--- config.mk ---
export PLATFORM = ihp-sg13g2
export DESIGN_NAME = mem_port_arbiter
export DESIGN_NICKNAME = d
export VERILOG_FILES = /design/src/rtl/mem_port_arbiter.sv
export SDC_FILE = /design/constraint.sdc
export NUM_CORES = 1
export LEC_CHECK = 0
export BUFFER_PORTS_ARGS = -buffer_cell sg13g2_buf_4
export CORE_ASPECT_RATIO = 1.2
export CORE_MARGIN = 25
export CORE_UTILIZATION = 49
export CTS_CLUSTER_DIAMETER = 200
export DETAILED_ROUTE_END_ITERATION = 8
export PLACE_DENSITY = 0.82
export SETUP_SLACK_MARGIN = 0.3
export SLEW_MARGIN = 20
export SYNTH_ARGS = -nofsm -noshare
export SYNTH_HDL_FRONTEND = slang
export SYNTH_SLANG_ARGS = --single-unit
--- constraint.sdc ---
create_clock -name clk -period 3.05 [get_ports clk]
set_clock_uncertainty 0.1 [all_clocks]
set_input_delay 0.4575 -clock clk [delete_from_list [all_inputs] [get_ports clk]]
set_output_delay 0.4575 -clock clk [all_outputs]
set_load 0.01 [all_outputs]
--- src/rtl/mem_port_arbiter.sv ---
// mem_port_arbiter
//   Round-robin arbiter between two masters sharing one single-ported word
//   memory. Each access is serialised as IDLE -> ACCESS -> RESP: the granted
//   port's address/data/write are latched onto the memory bus, held for
//   MEM_LAT cycles, the read data is captured, and a one-cycle ack is returned
//   to the owning port.
//
// Ports
//   clk, reset            clock, asynchronous active-high reset
//   req0/we0/addr0/wdata0 port 0 request, write enable, word address, write data
//   ack0/rdata0           port 0 completion pulse, captured read data
//   req1 .. rdata1        same for port 1
//   MAR/MBR_W/write       memory address, write data, write strobe
//   MBR_R                 memory read data
//   busy                  high while an access is in flight (ACCESS, RESP)
//   owner                 index of the port last granted
module mem_port_arbiter #(
  parameter int unsigned BITS_DATA = 32,
  parameter int unsigned BITS_ADDR = 16,
  parameter int unsigned MEM_LAT   = 1
) (
  input  logic                 clk,
  input  logic                 reset,
  input  logic                 req0,
  input  logic                 we0,
  input  logic [BITS_ADDR-1:0] addr0,
  input  logic [BITS_DATA-1:0] wdata0,
  output logic                 ack0,
  output logic [BITS_DATA-1:0] rdata0,
  input  logic                 req1,
  input  logic                 we1,
  input  logic [BITS_ADDR-1:0] addr1,
  input  logic [BITS_DATA-1:0] wdata1,
  output logic                 ack1,
  output logic [BITS_DATA-1:0] rdata1,
  output logic [BITS_ADDR-1:0] MAR,
  output logic [BITS_DATA-1:0] MBR_W,
  output logic                 write,
  input  logic [BITS_DATA-1:0] MBR_R,
  output logic                 busy,
  output logic                 owner
);

  if (MEM_LAT == 0 || MEM_LAT > 15) begin : g_lat_check
    $error("mem_port_arbiter: MEM_LAT must be in 1..15");
  end

  localparam logic [3:0] CNT_INIT = 4'(MEM_LAT - 1);

  typedef enum logic [1:0] {
    IDLE,
    ACCESS,
    RESP
  } state_t;

  state_t     state;
  state_t     state_next;
  logic [3:0] cnt;
  logic       last;
  logic       sel;

  // On a tie the port that was not served last wins; otherwise the lone
  // requester wins (sel defaults to port 0 when req1 is low).
  always_comb begin
    sel = req1;
    if (req0 && req1) begin
      sel = ~last;
    end
  end

  always_ff @(posedge clk or posedge reset) begin
    if (reset) begin
      state <= IDLE;
    end else begin
      state <= state_next;
    end
  end

  always_comb begin
    state_next = state;
    unique case (state)
      IDLE:    if (req0 || req1) state_next = ACCESS;
      ACCESS:  if (cnt == '0) state_next = RESP;
      RESP:    state_next = IDLE;
      default: state_next = IDLE;
    endcase
  end

  always_comb begin
    busy = (state != IDLE);
  end

  // Bus, ack and read-data registers. The latched write strobe doubles as
  // the read/write flag of the access in flight.
  always_ff @(posedge clk or posedge reset) begin
    if (reset) begin
      MAR    <= '0;
      MBR_W  <= '0;
      write  <= 1'b0;
      ack0   <= 1'b0;
      ack1   <= 1'b0;
      rdata0 <= '0;
      rdata1 <= '0;
      owner  <= 1'b0;
      last   <= 1'b1;
      cnt    <= '0;
    end else begin
      unique case (state)
        IDLE: begin
          if (req0 || req1) begin
            owner <= sel;
            cnt   <= CNT_INIT;
            if (sel) begin
              MAR   <= addr1;
              write <= we1;
              if (we1) MBR_W <= wdata1;
            end else begin
              MAR   <= addr0;
              write <= we0;
              if (we0) MBR_W <= wdata0;
            end
          end
        end
        ACCESS: begin
          if (cnt != '0) begin
            cnt <= cnt - 4'd1;
          end else begin
            write <= 1'b0;
            last  <= owner;
            if (owner) begin
              ack1 <= 1'b1;
              if (!write) rdata1 <= MBR_R;
            end else begin
              ack0 <= 1'b1;
              if (!write) rdata0 <= MBR_R;
            end
          end
        end
        RESP: begin
          ack0 <= 1'b0;
          ack1 <= 1'b0;
        end
        default: ;
      endcase
    end
  end

endmodule
Yosys cells after proc, flatten, opt, wreduce, memory -nomap -nowiden

Index checks and enable logic that the tools add are counted.

Register bits after elaboration: 123
Output and inout port bits: 117
Word-level logic and storage cells: 65
Bits of input ports: 134

Equal/unequal tests: 9
Mux-type cells: 21
$add $sub $neg: 1
Bitwise logic cells: 4
Reduce and logical (&&, ||, !) cells: 19

Operators by type and width:

| kind                | count |
|---|---|
| $mux 32             | 3 |
| $mux 16             | 1 |
| $ne 2x2->1 const B  | 7 |
| $reduce_and 3->1    | 4 |
| $reduce_and 4->1    | 3 |
| $mux 1              | 8 |
| $mux 4              | 2 |
| $pmux 4 s2          | 1 |
| $reduce_bool 2->1   | 4 |
| $pmux 1 s2          | 3 |
| $reduce_and 2->1    | 3 |
| $logic_not 4->1     | 1 |
| $mux 2              | 2 |
| $not 1->1           | 4 |
| $pmux 2 s2          | 1 |
| $reduce_bool 4->1   | 1 |
| $sub 4x1->4 const B | 1 |
| $eq 2x1->1 const B  | 1 |
| $eq 2x2->1 const B  | 1 |
| $logic_not 2->1     | 1 |
| $logic_and 1x1->1   | 1 |
| $logic_or 1x1->1    | 1 |

Depth between registers and ports, before layout

Gate-level depths: netlist of run 1.

Depth in word-level cells: 5
Depth in mapped cells: 8
Gate-level depth less buffers: 5

Worst setup path before layout of run 1

No wires, ideal clock.

Path kind: input to register
Start point: input port req0
End point: register MAR[0]
Library setup time: 122 ps
Slack: 1673 ps
Buffers on the path: 3
Stages: 7
Arrival: 1156 ps
Cells stage by stage: nand2b_1 > buf_2 > and2_1 > buf_2 > buf_2 > mux2_1 > mux2_1

Word-level cells in the longest chain between the ends: 3
Elaborated cells on any way between the ends: 5

RTL lines:

| element              | RTL line | RTL |
|---|---|---|
| from (decl)          | 24       | `input logic req0,` |
| $logic_and 1x1->1    | 66       | `if (req0 && req1) begin` |
| $mux 1               | 66       |  |
| $mux 16              | 113      | `if (sel) begin` |
| to (signal assigned) | 114      | `MAR <= addr1;` |
| to (signal assigned) | 118      | `MAR <= addr0;` |
| to (decl)            | 36       | `output logic [BITS_ADDR-1:0] MAR,` |

Parallel ways exist; a longest one is shown, timed or not.
A chain may end at the register's enable or synchronous reset.

Final worst setup path of run 1

Start point: register last
End point: register MBR_W[28]

Word-level cells in the longest chain between the ends: 4
Elaborated cells on any way between the ends: 6

RTL lines:

| element                                                   | RTL line | RTL |
|---|---|---|
| from (decl)                                               | 59       | `logic last;` |
| from (signal assigned)                                    | 129      | `last <= owner;` |
| $not 1->1 (*)                                             | 67       | `sel = ~last;` |
| $mux 1 (*)                                                | 66       |  |
| $ne 2x2->1 (no line) or $reduce_bool 2->1 (tied branches) | n/a      |  |
| $reduce_and 4->1 (no line)                                | n/a      |  |
| to (signal assigned)                                      | 116      | `if (we1) MBR_W <= wdata1;` |
| to (signal assigned)                                      | 120      | `if (we0) MBR_W <= wdata0;` |
| to (decl)                                                 | 37       | `output logic [BITS_DATA-1:0] MBR_W,` |

Mark *: on every way between the ends. The rest lies on a longest branch, timed or not.

==> reports/metrics.cfg, run 1 <==
[run_status]
outcome=finished with violations
violations=fanout limit

[yosys]
ys_ff_latch=123
synth-xor-area-share_pct=0
ys_types=27
synth_top_area_cell=dfrbpq_1
mappedNetlistArea_um2=9880
yosysWarnings=1
yosys.area_share.simple_pct=6.77
synth_comb_area_leader=multiplexers
synth.top_cell.area_share_pct=61.0
ys_top_cells_by_area=dfrbpq_1 (61%), mux2_1 (18%), nand3b_1 (4.2%)
syn-num-nets=559
synth-compound-area-share_pct=7.92
syn_avg_cell_area_um2=23.3
yosysSeqAreaShare_pct=61.0
syn-instance-count=425
synthMuxAreaShare_pct=17.8

[finish]
seqCellArea_um2=6030
final_util_pct=76.8
syn_to_final_growth_pct=51.8
multi_input_area_um2=3210
nFillCells=711
diodes=0
nets=883
drive_gt1_share_pct=40.4

[global_routing]
metal4_usage_pct=0.0725
use_metal2_pct=23.9
grt_max_degree=17
antenna_found_initial=0
grt.busiest_layer=Metal2
grt_pass1_vias=4919
grt-ovfl-total=0
grt_pass1_wl_um=39100
track_usage_pct=9.82
grtUsagemetal3_pct=16.1

[clocking]
clk_pin_slew_worst_paths_ns=0.02
clkSinkCount=123
cts_resized=0
cts_buffers=49
clk_latency_ns=0.36
htreeDepth=5
cts_root_buffer=buf_8
postCtsSetupRepairBufs=0
clockBufferDepth=3
holdBufCountCts=0
cts_tree=done

[sta]
min_period_over_period_pct=56.1
fmax_ghz=0.584
worst_pin_slew_ns=0.308
layout_setup_ws_ns=1.34
rsz0062_at_grt=false
tns_ns=0
setup_violations=0
hold_violations=0
drv_slew=0
fanout_violations=1
finalCriticalPeriod_ns=1.71
max_slew_margin_pct=87.7

[power_and_ir_drop]
power.leakage_nw=456
powerDensity_nw_per_um2=532
power_w=0.00798
ir_drop_mv=10.6

[place]
dp_hpwl_um=21800
portBuffers=250
gp_congestion=0.619
dp_slack_ns=1.08

[floorplanning]
row_count=40
dieHeight_um=206
io_pins=251
core_um2=19500
die_area_um2=36900
tap_cells=0
start_util_pct=50.6
die_x_um=180

[min_path]
worst_hold_path_type=in2reg

[critical_path]
worstPathArrival_ns=1.84
cp.required_ns=3.18
worstSetupPathType=reg2reg
start_kind=register
cp_max_fo=8
endpoint_kind=register

[route]
dr.pass1.iters=4
dr.first_iter.drc_count=260
ant_nets=0
wl_per_cell_um=35.7
vias=4436
post_drt_via_cell_ratio=5.90
drc_errors=0
wirelength_um=26900

[job]
max_cap_viol_count=0

## through the flow
stage	cells	hold WS [ns]	instance area, um2
floorplan	425	0.188	9890
global placement	698	0.180	13500
detailed placement	698	0.187	13500
CTS	752	0.169	15000
global route	752	0.156	15000
finish	752	0.189	15000
## power by group
part           switching [W]  internal [W]  total, W
clock               0.000606       0.00156   0.00216
combinational       0.000922       0.00136   0.00228
sequential          0.000305       0.00324   0.00354
total                0.00183       0.00615   0.00798
## per-layer routing
metal	vias up	wire length [um]
Metal5	-	0
Metal4	0	342
Metal3	76	12600
Metal1	2255	-
Metal2	2105	14000
## layout make-up
class | count | share of cell area (%)
Sequential cell | 123 | 40.2
Clock inverter | 5 | 0.181
Inverter | 36 | 1.35
Multi-Input combinational cell | 234 | 21.4
Timing Repair Buffer | 305 | 26.9
Clock buffer | 49 | 10.0
## cell usage after synthesis
cell,count
buf_8,3
nand2_2,1
nor2_1,5
nor3_1,3
nor2b_2,1
buf_16,3
and2_1,3
nand2_1,1
nand3_1,1
nor2b_1,1
nand2b_1,5
mux2_1,97
inv_4,1
inv_1,35
buf_2,11
dfrbpq_1,123
buf_1,11
o21ai_1,38
a22oi_1,34
or2_1,2
a21oi_1,2
buf_4,4
and3_1,1
nand3b_1,33
nor4_2,1
or3_1,1
a21o_1,4
## logic make-up (layout without fill, tap and decap cells)
family | after synthesis | in the layout
buf+inv | 68 | 395
simple gates | 59 | 59
flops | 123 | 123
compound gates | 78 | 78
mux | 97 | 97
## placed cells by master, fill, tap and decap left out, drive strengths merged
cell / count
o21ai: 38
or2: 2
mux2: 97
nor2: 5
inv: 41
dfrbpq: 123
a22oi: 34
nor2b: 2
and3: 1
nand2: 2
a21o: 4
nand3b: 33
nand3: 1
and2: 3
nor4: 1
nand2b: 5
buf: 354
nor3: 3
a21oi: 2
or3: 1
## worst max-delay path, stage by stage, from the launching register on
cell	delay, ns
dfrbpq_1	0.19
nand2b_1	0.21
buf_1	0.19
a22oi_1	0.13
nand2b_1	0.17
buf_1	0.15
buf_1	0.14
buf_1	0.19
a22oi_1	0.12
## state kept, by name (all words and copies together), names as in the netlist, 2 cells and up
name / flops
state: 2
MAR: 16
MBR_W: 32
cnt: 4
rdata0: 32
rdata1: 32
## worst paths after layout
| path | cells after the start | to | slack [ns] | startpoint |
|---|---|---|---|---|
| setup / recovery | 8 | MBR_W[28]$_DFFE_PP0P_ | 1.34 | last$_DFFE_PP1P_ |
| max in group asynchronous | 5 | MAR[11]$_DFFE_PP0P_ | 1.82 | reset |
| min in group asynchronous | 2 | rdata1[15]$_DFFE_PP0P_ | 0.29 | reset |
| hold / removal | 2 | rdata0[4]$_DFFE_PP0P_ | 0.19 | MBR_R[4] |
| setup reg to reg | 8 | MBR_W[28]$_DFFE_PP0P_ | 1.34 | last$_DFFE_PP1P_ |
| hold reg to reg | 2 | MBR_W[0]$_DFFE_PP0P_ | 0.19 | MBR_W[0]$_DFFE_PP0P_ |
No activity file was read; power rests on OpenSTA's default activity.
==> run 2: changes to the inputs <==
CORE_UTILIZATION = 44   (was 49)
PLACE_DENSITY = 0.78   (was 0.82)
clock period = 1.4 ns   (was 3.05 ns; I/O delays follow)
==> reports/metrics.cfg, run 2 (same netlist as run 1, synthesis figures left out) <==
[sta]
min_period_over_period_pct=89.0  ; was 56.1%
worst_pin_slew_ns=0.249  ; was 0.308 ns
layout_setup_ws_ns=0.154  ; was 1.34 ns
max_slew_margin_pct=90.1  ; was 87.7%
fanout_violations=1  ; unchanged
tns_ns=0  ; unchanged
hold_slack_ns=0.0331  ; was 0.189 ns
hold_violations=0  ; unchanged
rsz0062_at_grt=true  ; was false
finalCriticalPeriod_ns=1.25  ; was 1.71 ns
drv_slew=0  ; unchanged
setup_violations=0  ; unchanged
fmax_ghz=0.802  ; was 0.584 GHz

[floorplanning]
tap_cells=0  ; unchanged
die_area_um2=40000  ; was 36900 um2
start_util_pct=44.6  ; was 50.6%
core_um2=22200  ; was 19500 um2
row_count=43  ; was 40
die_x_um=187  ; was 180 um
dieHeight_um=214  ; was 206 um
io_pins=251  ; unchanged

[route]
wirelength_um=30900  ; was 26900 um
ant_nets=0  ; unchanged
dr.pass1.iters=4  ; unchanged
drc_errors=0  ; unchanged
wl_per_cell_um=35.9  ; was 35.7 um
dr.first_iter.drc_count=283  ; was 260
post_drt_via_cell_ratio=5.76  ; was 5.90
vias=4951  ; was 4436

[place]
dp_hpwl_um=21300  ; was 21800 um
portBuffers=250  ; unchanged
placed_cell_area_um2=13600  ; was 13500 um2
dp_slack_ns=0.0910  ; was 1.08 ns
gp_congestion=0.596  ; was 0.619

[critical_path]
slowest_stage=dfrbpq_2  ; was nand2b_1
cp.required_ns=1.53  ; was 3.18 ns
start_kind=register  ; unchanged
worstPathArrival_ns=1.37  ; was 1.84 ns
crit_path_cell_trace=nor4_2 -> nand2_2 -> or3_1 -> buf_8 -> buf_16 -> mux2_1  ; was nand2b_1 -> buf_1 -> a22oi_1 -> nand2b_1 -> buf_1 -> buf_1 -> buf_1 -> a22oi_1
cp_max_fo=8  ; unchanged
max_stage_delay_ns=0.19  ; was 0.21 ns
worstSetupPathType=reg2reg  ; unchanged
endpoint_kind=register  ; unchanged

[global_routing]
antenna_found_initial=0  ; unchanged
track_usage_pct=9.90  ; was 9.82%
grt-ovfl-total=0  ; unchanged
grt_max_degree=17  ; unchanged
grt_pass1_vias=5366  ; was 4919
grt_pass1_wl_um=42900  ; was 39100 um

[power_and_ir_drop]
pwr-share-comb_pct=32.9  ; was 28.5%
power.leakage_nw=546  ; was 456 nW
p_seq_share_pct=41.6  ; was 44.4%
powerDensity_nw_per_um2=1080  ; was 532 nW/um2
p_switching_w=0.00442  ; was 0.00183 W
internal-power_w=0.0143  ; was 0.00615 W
ir_drop_mv=19.3  ; was 10.6 mV
clockPowerShare_pct=25.5  ; was 27.1%
p_sw_share_pct=23.6  ; was 23.0%

[finish]
drive_gt1_share_pct=42.8  ; was 40.4%
nets=989  ; was 883
diodes=0  ; unchanged
mostFrequentLayoutCells=buf_4 (253), dfrbpq_1 (115), mux2_1 (97)  ; was buf_4 (250), dfrbpq_1 (123), mux2_1 (97)
reg_top3=MBR_W (32), rdata0 (32), rdata1 (32)  ; unchanged
nFillCells=700  ; was 711
syn_to_final_growth_pct=74.7  ; was 51.8%
design_area_um2=17300  ; was 15000 um2
final_common_cell=buf_4  ; unchanged
final_util_pct=77.9  ; was 76.8%

[clocking]
cts_buffers=49  ; unchanged
clockBufferDepth=3  ; unchanged
clkSinkCount=123  ; unchanged
clk_pin_slew_worst_paths_ns=0.02  ; about the same
cts_tree=done  ; unchanged
clk_latency_ns=0.36  ; about the same
htreeDepth=5  ; unchanged
cts_root_buffer=buf_8  ; unchanged

[job]
max_cap_viol_count=0  ; unchanged

[run_status]
violations=fanout limit  ; unchanged
outcome=finished with violations  ; unchanged

[min_path]
worst_hold_path_type=in2reg  ; unchanged

run 2: cell types whose count changed in the layout (fill, tap and decap cells not counted), moves of 2 or more:
| cell | previous run | this run |
|---|---|---|
| dlygate4sd3_1 | 0 | 64 |
| buf_8 | 33 | 58 |
| buf_16 | 16 | 27 |
| buf_2 | 0 | 11 |
| dfrbpq_1 | 123 | 115 |
| dfrbpq_2 | 0 | 8 |
| buf_1 | 55 | 48 |
| buf_4 | 250 | 253 |
| nor2_1 | 5 | 3 |
| nor2_2 | 0 | 2 |
run 2: metal layers:
| metal | vias to the layer above | routed length [um] | global-route usage (%) |
|---|---|---|---|
| Metal2 | 2366 | 16300 | 24.5 |
| Metal1 | 2468 | - | - |
| Metal3 | 115 | 13900 | 15.9 |
| Metal4 | 2 | 665 | 0.123 |
| Metal5 | - | 7 | 0 |
run 2: power by group through the flow:
stage / sequential [W] / clock, W / combinational, W
2_1_floorplan: 0.00787 / 0 / 0.00212
3_3_place_gp: 0.00771 / 0 / 0.00499
3_5_place_dp: 0.00775 / 0 / 0.00508
4_1_cts: 0.00777 / 0.00476 / 0.00561
5_1_grt: 0.00791 / 0.00499 / 0.00650
6_report: 0.00778 / 0.00478 / 0.00615
run 2: repair_timing:
action	CTS	global route
hold buffers	64	0
pin swaps	7	41
setup buffers	13	17
hold endpoints to repair	96	0
gates resized for setup	53	45
setup endpoints to repair	117	118
run 2: final cells by class:
type | instances | area [um2] | area share (%)
repair buffers | 411 | 6250 | 36.2
flip-flops and latches | 123 | 6040 | 35.0
multi-input cells | 234 | 3240 | 18.7
clock buffers | 50 | 1510 | 8.75
inverters | 36 | 207 | 1.20
clock inverters | 5 | 27.2 | 0.158
run 2: worst max-delay path: cells and delay by family, from the launching register on:
family	cells	cell delay, ns
buffers and inverters	2	0.19
DFF	1	0.19
and+or+nand+nor	3	0.47
muxes	1	0.17
run 2: worst paths after layout:
path / start / to / slack (ns) / depth (start not counted)
max: cnt[0]$_DFFE_PP0P_ / rdata0[26]$_DFFE_PP0P_ / 0.15 / 6
max reg2reg: cnt[0]$_DFFE_PP0P_ / rdata0[26]$_DFFE_PP0P_ / 0.15 / 6
max in group asynchronous: reset / rdata0[17]$_DFFE_PP0P_ / 0.74 / 4
min: wdata1[1] / MBR_W[1]$_DFFE_PP0P_ / 0.03 / 4
min reg2reg: MBR_W[0]$_DFFE_PP0P_ / MBR_W[0]$_DFFE_PP0P_ / 0.20 / 2
min in group asynchronous: reset / MAR[14]$_DFFE_PP0P_ / 0.13 / 3
run 2: through the flow:
step	total power (W)	cells
6_report	0.0187	859
5_1_grt	0.0194	859
4_1_cts	0.0181	842
3_5_place_dp	0.0128	710
3_3_place_gp	0.0127	710
2_1_floorplan	0.00999	425
==> run 3: changes to the inputs <==
CORE_MARGIN = unset   (was 25)
RECOVER_POWER = 50   (was unset)
==> reports/metrics.cfg, run 3 (same netlist as run 1, synthesis figures left out) <==
[clocking]
clk_latency_ns=0.36  ; about the same
clockBufferDepth=3  ; unchanged
cts_tree=done  ; unchanged
cts_root_buffer=buf_8  ; unchanged
htreeDepth=5  ; unchanged
clkSinkCount=123  ; unchanged
cts_buffers=49  ; unchanged
clk_pin_slew_worst_paths_ns=0.03  ; was 0.02 ns

[global_routing]
track_usage_pct=11.0  ; was 9.90%
grt_pass1_wl_um=41500  ; was 42900 um
grt_max_degree=17  ; unchanged
grt_pass1_vias=5483  ; was 5366
antenna_found_initial=0  ; unchanged
grt-ovfl-total=0  ; unchanged

[critical_path]
max_stage_delay_ns=0.18  ; was 0.19 ns
timing.rr.end=rdata0[0]$_DFFE_PP0P_  ; was rdata0[26]$_DFFE_PP0P_
slowest_stage=dfrbpq_2  ; unchanged
r2r_slack_ns=0.13  ; was 0.15 ns
start_kind=register  ; unchanged
crit_start=cnt[1]$_DFFE_PP0P_  ; was cnt[0]$_DFFE_PP0P_
crit_end=rdata0[0]$_DFFE_PP0P_  ; was rdata0[26]$_DFFE_PP0P_
rr_startpoint=cnt[1]$_DFFE_PP0P_  ; was cnt[0]$_DFFE_PP0P_
r2r_cells=6  ; unchanged
cp_max_fo=8  ; unchanged
cp.required_ns=1.53  ; about the same
worstPathArrival_ns=1.40  ; was 1.37 ns
crit_path_cell_trace=nor4_2 -> nand2_2 -> or3_1 -> buf_8 -> buf_16 -> mux2_1  ; unchanged
endpoint_kind=register  ; unchanged
worstSetupPathType=reg2reg  ; unchanged

[route]
wl_per_cell_um=33.4  ; was 35.9 um
post_drt_via_cell_ratio=5.86  ; was 5.76
wirelength_um=29200  ; was 30900 um
drc_errors=0  ; unchanged
ant_nets=0  ; unchanged
dr.pass1.iters=4  ; unchanged
dr.first_iter.drc_count=266  ; was 283
vias=5112  ; was 4951

[sta]
tns_ns=0  ; unchanged
hold_violations=0  ; unchanged
hold_slack_ns=0.00250  ; was 0.0331 ns
drv_slew=0  ; unchanged
max_slew_margin_pct=89.6  ; was 90.1%
setup_violations=0  ; unchanged
fanout_violations=1  ; unchanged
finalCriticalPeriod_ns=1.27  ; was 1.25 ns
worst_pin_slew_ns=0.262  ; was 0.249 ns
fmax_ghz=0.786  ; was 0.802 GHz
rsz0062_at_grt=true  ; unchanged
min_period_over_period_pct=90.9  ; was 89.0%

[floorplanning]
start_util_pct=44.6  ; unchanged
die_area_um2=34200  ; was 40000 um2
die_x_um=172  ; was 187 um
row_count=43  ; unchanged
io_pins=251  ; unchanged
dieHeight_um=199  ; was 214 um
tap_cells=0  ; unchanged
core_um2=22200  ; unchanged

[power_and_ir_drop]
internal-power_w=0.0139  ; was 0.0143 W
power.leakage_nw=542  ; was 546 nW
clockPowerShare_pct=26.2  ; was 25.5%
pwr-share-comb_pct=31.4  ; was 32.9%
p_sw_share_pct=23.6  ; about the same
p_seq_share_pct=42.3  ; was 41.6%
powerDensity_nw_per_um2=1070  ; was 1080 nW/um2
ir_drop_mv=20.4  ; was 19.3 mV
p_switching_w=0.00428  ; was 0.00442 W

[min_path]
worst_hold_path_type=in2reg  ; unchanged
hold_start=wdata0[0]  ; was wdata1[1]

[finish]
syn_to_final_growth_pct=71.8  ; was 74.7%
nets=1003  ; was 989
mostFrequentLayoutCells=buf_4 (162), dfrbpq_1 (116), buf_1 (106)  ; was buf_4 (253), dfrbpq_1 (115), mux2_1 (97)
final_common_cell=buf_4  ; unchanged
diodes=0  ; unchanged
reg_top3=MBR_W (32), rdata0 (32), rdata1 (32)  ; unchanged
drive_gt1_share_pct=33.0  ; was 42.8%

[place]
dp_hpwl_um=19200  ; was 21300 um
gp_congestion=0.621  ; was 0.596
portBuffers=250  ; unchanged

[job]
max_cap_viol_count=0  ; unchanged

[run_status]
violations=fanout limit  ; unchanged
outcome=finished with violations  ; unchanged

run 3: layout make-up:
type,instances,area [um2]
Clock buffer,50,1510
Clock inverter,5,27.2
Fill cell,763,5180
Inverter,36,201
Multi-Input combinational cell,234,3240
Sequential cell,123,6040
Timing Repair Buffer,425,5960
run 3: worst max-delay path: cells and delay by family (launching register included):
family,cells,cell delay (ns)
buffers and inverters,2,0.21
DFF,1,0.18
muxes,1,0.17
and+or+nand+nor,3,0.48
run 3: timing repair:
item	CTS	global route
resized for setup	70	34
setup buffers	32	8
hold endpoints to repair	95	2
hold buffers	60	2
cloned	0	0
pin swaps	13	27
endpoints found under the setup margin	115	117
run 3: power by group through the flow:
| stage | Clock, W | Sequential [W] | Combinational [W] |
|---|---|---|---|
| 2_1_floorplan | 0 | 0.00787 | 0.00212 |
| 4_1_cts | 0.00478 | 0.00775 | 0.00586 |
| 5_1_grt | 0.00500 | 0.00781 | 0.00605 |
| 3_5_place_dp | 0 | 0.00774 | 0.00509 |
| 6_report | 0.00476 | 0.00768 | 0.00571 |
| 3_3_place_gp | 0 | 0.00773 | 0.00499 |
run 3: worst min path at each step:
stage	to	slack, ns	cells past startpoint
floorplan	cnt[3]$_DFFE_PP0P_	0.18	1
global placement	MBR_W[0]$_DFFE_PP0P_	0.18	2
detailed placement	MBR_W[25]$_DFFE_PP0P_	0.19	2
CTS	MBR_W[18]$_DFFE_PP0P_	0.003	3
global route	MBR_W[0]$_DFFE_PP0P_	-0.03	3
finish	MBR_W[0]$_DFFE_PP0P_	0.002	3
run 3: layer usage:
metal   share of wire [%]  vias to the layer above  routed length (um)  GRT usage [%]
Metal1                  -                     2502                   -              -
Metal2                 54                     2497               15800           27.5
Metal3                 44                      111               12700           17.3
Metal4                2.1                        2                 603         0.0523
Metal5              0.021                        -                   6              0
run 3: per-stage QoR:
step	util, %	instance area, um2	worst slack (ns)	total power, W	cells
5_1_grt	76.6	17000	0.0931	0.0189	873
3_5_place_dp	62.3	13800	0.0876	0.0128	716
2_1_floorplan	-	9920	0.262	0.00999	425
6_report	76.6	17000	0.128	0.0182	873
4_1_cts	76.8	17000	0.196	0.0184	863
3_3_place_gp	62.3	13800	0.129	0.0127	716
